**config.mk**
```make
export PLATFORM = ihp-sg13g2
export DESIGN_NAME = alu_cmd_issuer
export DESIGN_NICKNAME = d
export VERILOG_FILES = /design/src/rtl/alu_cmd_issuer.sv
export SDC_FILE = /design/constraint.sdc
export NUM_CORES = 1
export LEC_CHECK = 0
export BUFFER_PORTS_ARGS = -buffer_cell sg13g2_buf_2
export CAP_MARGIN = 20
export CORE_MARGIN = 25
export CORE_UTILIZATION = 46
export CTS_BUF_LIST = sg13g2_buf_16
export DETAILED_ROUTE_END_ITERATION = 6
export HOLD_SLACK_MARGIN = 0.06
export PLACE_DENSITY = 0.79
export SYNTH_ARGS = -nofsm -noshare
export SYNTH_HDL_FRONTEND = slang
export SYNTH_SLANG_ARGS = --single-unit
```
**constraint.sdc**
```tcl
create_clock -name clk -period 1.1 [get_ports clk]
set_input_delay 0.055 -clock clk [delete_from_list [all_inputs] [get_ports clk]]
set_output_delay 0.055 -clock clk [all_outputs]
set_load 0.01 [all_outputs]
```
**src/rtl/alu_cmd_issuer.sv**
```systemverilog
// alu_cmd_issuer: registers one command toward an external combinational ALU,
// captures the result and holds it as a response until the consumer takes it.
module alu_cmd_issuer (
    input  logic       clk,
    input  logic       rst_n,
    input  logic       cmd_valid,
    output logic       cmd_ready,
    input  logic [1:0] cmd_op,
    input  logic [3:0] cmd_a,
    input  logic [3:0] cmd_b,
    output logic [3:0] alu_a,
    output logic [3:0] alu_b,
    output logic [1:0] alu_op,
    input  logic [7:0] alu_out,
    output logic       rsp_valid,
    input  logic       rsp_ready,
    output logic [7:0] rsp_data,
    output logic [1:0] rsp_op,
    output logic       rsp_err,
    output logic [7:0] err_cnt
);

    // state | meaning
    // IDLE  | waiting for a command, cmd_ready high
    // ISSUE | operands on alu_*, result captured on the next edge
    // RESP  | response held on rsp_* until rsp_ready
    localparam logic [1:0] IDLE   = 2'd0;
    localparam logic [1:0] ISSUE  = 2'd1;
    localparam logic [1:0] RESP   = 2'd2;
    localparam logic [1:0] OP_DIV = 2'd3;

    logic [1:0] state_q, state_d;
    logic [3:0] alu_a_q, alu_a_d;
    logic [3:0] alu_b_q, alu_b_d;
    logic [1:0] alu_op_q, alu_op_d;
    logic [7:0] rsp_data_q, rsp_data_d;
    logic [1:0] rsp_op_q, rsp_op_d;
    logic       rsp_err_q, rsp_err_d;
    logic [7:0] err_cnt_q, err_cnt_d;
    logic       div_zero;

    assign div_zero = (alu_op_q == OP_DIV) && (alu_b_q == 4'd0);

    always_comb begin
        state_d    = state_q;
        alu_a_d    = alu_a_q;
        alu_b_d    = alu_b_q;
        alu_op_d   = alu_op_q;
        rsp_data_d = rsp_data_q;
        rsp_op_d   = rsp_op_q;
        rsp_err_d  = rsp_err_q;
        err_cnt_d  = err_cnt_q;
        case (state_q)
            IDLE: begin
                if (cmd_valid) begin
                    alu_a_d  = cmd_a;
                    alu_b_d  = cmd_b;
                    alu_op_d = cmd_op;
                    state_d  = ISSUE;
                end
            end
            ISSUE: begin
                // divide-by-zero overrides whatever the ALU produces
                rsp_data_d = div_zero ? 8'hFF : alu_out;
                rsp_op_d   = alu_op_q;
                rsp_err_d  = div_zero;
                if (div_zero && (err_cnt_q != 8'hFF)) begin
                    err_cnt_d = err_cnt_q + 8'd1;
                end
                state_d = RESP;
            end
            RESP: begin
                if (rsp_ready) begin
                    state_d = IDLE;
                end
            end
            default: state_d = IDLE;
        endcase
    end

    always_ff @(posedge clk) begin
        if (!rst_n) begin
            state_q    <= IDLE;
            alu_a_q    <= 4'd0;
            alu_b_q    <= 4'd0;
            alu_op_q   <= 2'd0;
            rsp_data_q <= 8'd0;
            rsp_op_q   <= 2'd0;
            rsp_err_q  <= 1'b0;
            err_cnt_q  <= 8'd0;
        end else begin
            state_q    <= state_d;
            alu_a_q    <= alu_a_d;
            alu_b_q    <= alu_b_d;
            alu_op_q   <= alu_op_d;
            rsp_data_q <= rsp_data_d;
            rsp_op_q   <= rsp_op_d;
            rsp_err_q  <= rsp_err_d;
            err_cnt_q  <= err_cnt_d;
        end
    end

    assign cmd_ready = (state_q == IDLE);
    assign rsp_valid = (state_q == RESP);
    assign alu_a     = alu_a_q;
    assign alu_b     = alu_b_q;
    assign alu_op    = alu_op_q;
    assign rsp_data  = rsp_data_q;
    assign rsp_op    = rsp_op_q;
    assign rsp_err   = rsp_err_q;
    assign err_cnt   = err_cnt_q;

endmodule

```
==> results.md <==
* WS Path Type: reg -> reg
* Final Wtd Congestion at between 0.5 and 0.6
* Leakage power at roughly 0.12 uW
* Capture point of the worst reg-to-reg path: err_cnt[3]$_SDFFE_PN0P_
* Outcome: completed
* Total number of vias at about 1300
* Endpoint arrival time on the critical path at ~1.1 ns
* Worst-case clock buffer depth at 2
* Pins over their fanout limit at 0
* Synth cell types at 24
* Root cell of the clock tree: sg13g2_buf_16
* Total grt overflow at 0
* Avg Synthesized Cell Area at about 17 sq um
* Leading cell types in the layout, fill and taps excluded: 52 x sg13g2_buf_2, 31 x sg13g2_tiehi, 28 x sg13g2_dfrbpq_1
* Max-cap violation count at 0
* Worst setup slack for register-to-register paths at ~0.027 ns
* Setup-violating endpoint count in the final report at 0
* Buffers added on ports at 52
* Capture point of the worst path: err_cnt[3]$_SDFFE_PN0P_
* IR Drop Worst-Case VDD at between 10 and 15 mV
* Normalized max-slew margin at around nine tenths
* Max H-tree Level at 3
* Inserted Diodes at 0
* Inserted Clock Buffers at 9
* Synth top area share at roughly 57%
* Biggest cell delay along the critical path at 0.30 ns
* GRT Total Usage at 5.18%
* Minimum clock period after layout at about 1.1 ns
* Startpoint of the lowest-slack register-to-register path: alu_b[0]$_SDFFE_PN0P_
* Cts-stage hold buffer count at 0
* Number of standard-cell rows in the floorplan at 19
* Buf/Inv on CP at 0
* Cell count after synthesis at 156
* Routed wire per std cell at around 23 um
* Clock insertion delay at the later pin of the skew report at approximately 0.16 ns
* Wire length of the first global-routing pass at ~8900 um
* Crit path capture type: flip-flop
* Clock tree from TritonCTS: done
* Floorplan core area at 5410 sq um
* Power density relative to cell area at just under 900 nW/um^2
* Number of tap cells added at floorplan at 0
* Share of the yosys chip area belonging to registers at about 57%
* Aggregate negative setup slack at 0 ns
* Depth of the most critical reg-to-reg path at 4
* Maximum number of pins on one net before global-route repair at 9
* Synthesis Warnings at 1
* Launching instance or port of the critical path: alu_b[0]$_SDFFE_PN0P_
* Number of violations reported at the end of detailed-routing iteration 0 at 46
* Slowest library cell on the worst path: sg13g2_or4_1
* Maximum operating frequency at 0.932 GHz
* Ordered list of cells on the worst path: or2_1, or4_1, nor4_2, mux2_1
* Largest area contributor in the synthesized netlist: sg13g2_dfrbpq_1
* Period utilisation layout at a little over nine tenths
* Height of the die at around 130 um
* Final std cells w/o fill at roughly 270
* Number of remaining DRC errors at 0
* Setup repair after global routing missed its margin: yes
* Half-perimeter wire length after placement at between 4000 and 5000 um
* Number of global-route vias before repair at between 1000 and 1500
* Cell Count Post-Placement at roughly 250
* Number of clock sinks seen by CTS at 31
* Die Span X at between 100 and 150 um
* Initial Util at ~49%
* Final slew viol count at 0
* DR pass1 iterations at 4
* #FFs+latches synth at 31
* Most area-consuming cells after synthesis: sg13g2_dfrbpq_1 57%, sg13g2_a21oi_1 5.8%, sg13g2_nand2_1 5.5%
* Vias per inst at between 5 and 6
* Clock edge transition at the registers on the reported setup and hold paths at ~0.02 ns
* Layout cell share with drive strength beyond 1 at a little over a quarter
* Die ar. at between 15000 and 20000 sq um
* Area Growth Syn to Fin at 46.1%
* Count of endpoints failing hold in the final timing report at 0
* Cell family with most CP delay: simple AND/OR/NAND/NOR gates
* Required @ worst endpoint at about 1.1 ns
* Maximum net fanout on the critical path at 7
* Worst min-delay path class: in -> reg
* Synth Cell Area at approximately 2700 sq um
* Net count of the finished layout at 288
* Actual transition at the worst max-transition pin at 0.242 ns
* Number of antenna violations at the first check in global routing at 0
* Startpoint Class: flip-flop
* Worst Clk Skew at 0.00396 ns
* Remaining antenna violation count at 0
* Number of cells on the critical path at 4
* Routed wire length at ~6000 um
* Number of top-level design ports at between 50 and 60
* Most common cell after layout, fill and taps aside: sg13g2_buf_2
flip-flops by register name, indices dropped and copies added (netlist names):
register / count
err_cnt: 8
rsp_data: 8
alu_a: 4
alu_b: 4
alu_op: 2
rsp_op: 2
state_q: 2
rsp_err: 1
cells in the mapped netlist (all sizes together):
| cell type | instances |
|---|---|
| dfrbpq | 31 |
| nand2 | 20 |
| nor2 | 18 |
| a21oi | 17 |
| nor3 | 14 |
| nand3 | 11 |
| buf | 9 |
| o21ai | 9 |
| inv | 5 |
| mux2 | 4 |
| nand2b | 3 |
| and2 | 2 |
| nand4 | 2 |
| nor2b | 2 |
| nor4 | 2 |
| or2 | 2 |
| a21o | 1 |
| and3 | 1 |
| and4 | 1 |
| or4 | 1 |
| tiehi | 1 |
what timing repair did:
| action | 4_1_cts | 5_1_grt |
|---|---|---|
| setup endpoints to repair | 0 | 4 |
| setup buffers | 0 | 3 |
| gates resized for setup | 0 | 3 |
area by class of cell:
| class | instances | area, sq um |
|---|---|---|
| Sequential cell | 31 | 1520 |
| Clock buffer | 9 | 408 |
| Clock inverter | 1 | 5.44 |
| Timing Repair Buffer | 78 | 660 |
| Tie cell | 31 | 225 |
| Inverter | 5 | 27.2 |
| Multi-Input combinational cell | 110 | 1030 |
| Fill cell | 253 | 1530 |
routing by layer:
metal	vias to the layer above	global-route usage, %	wire (um)
Metal1	747	-	-
Metal2	567	13.3	3230
Metal3	14	8.03	2640
Metal4	0	0	109
Metal5	-	0	0
logic make-up after synthesis:
group	count (synthesis)	share of synthesized area, %
AOI/OAI and AO/OA	27	9.35
buffers and inverters	14	3.75
DFF	31	57.1
muxes	4	2.73
other	1	0.273
and+or+nand+nor	79	26.8
power breakdown:
group	switching (uW)	total (uW)	internal, uW
Sequential	17.4	1610	1590
Combinational	112	194	82.2
Clock	400	1590	1190
metrics by stage:
step	total power (uW)	cell area, sq um	hold slack (ns)	setup slack (ns)	utilization, %
2_1_floorplan	1710	2880	0.164	0.0398	-
3_3_place_gp	1800	3440	0.231	0.0495	63.6
3_5_place_dp	1810	3440	0.236	0.0290	63.6
4_1_cts	3410	3860	0.0710	0.0194	71.2
5_1_grt	3490	3880	0.0745	-0.00223	71.7
6_report	3390	3880	0.0754	0.0269	71.7
worst reg2reg max path, delay by kind of cell (launching register included):
kind          cells  stage delay [ns]
mux               1             0.18
flops             1             0.18
simple gates      3             0.60
worst min path at each step:
stage,from,endpoint,slack [ns],cells after the start
2_1_floorplan,cmd_a[0],alu_a[0]$_SDFFE_PN0P_,0.16,2
6_report,cmd_b[1],alu_b[1]$_SDFFE_PN0P_,0.08,3
5_1_grt,cmd_b[2],alu_b[2]$_SDFFE_PN0P_,0.07,3
3_3_place_gp,cmd_b[1],alu_b[1]$_SDFFE_PN0P_,0.23,3
4_1_cts,cmd_b[1],alu_b[1]$_SDFFE_PN0P_,0.07,3
3_5_place_dp,cmd_b[1],alu_b[1]$_SDFFE_PN0P_,0.24,3
Power figures use the tool's default switching activity.
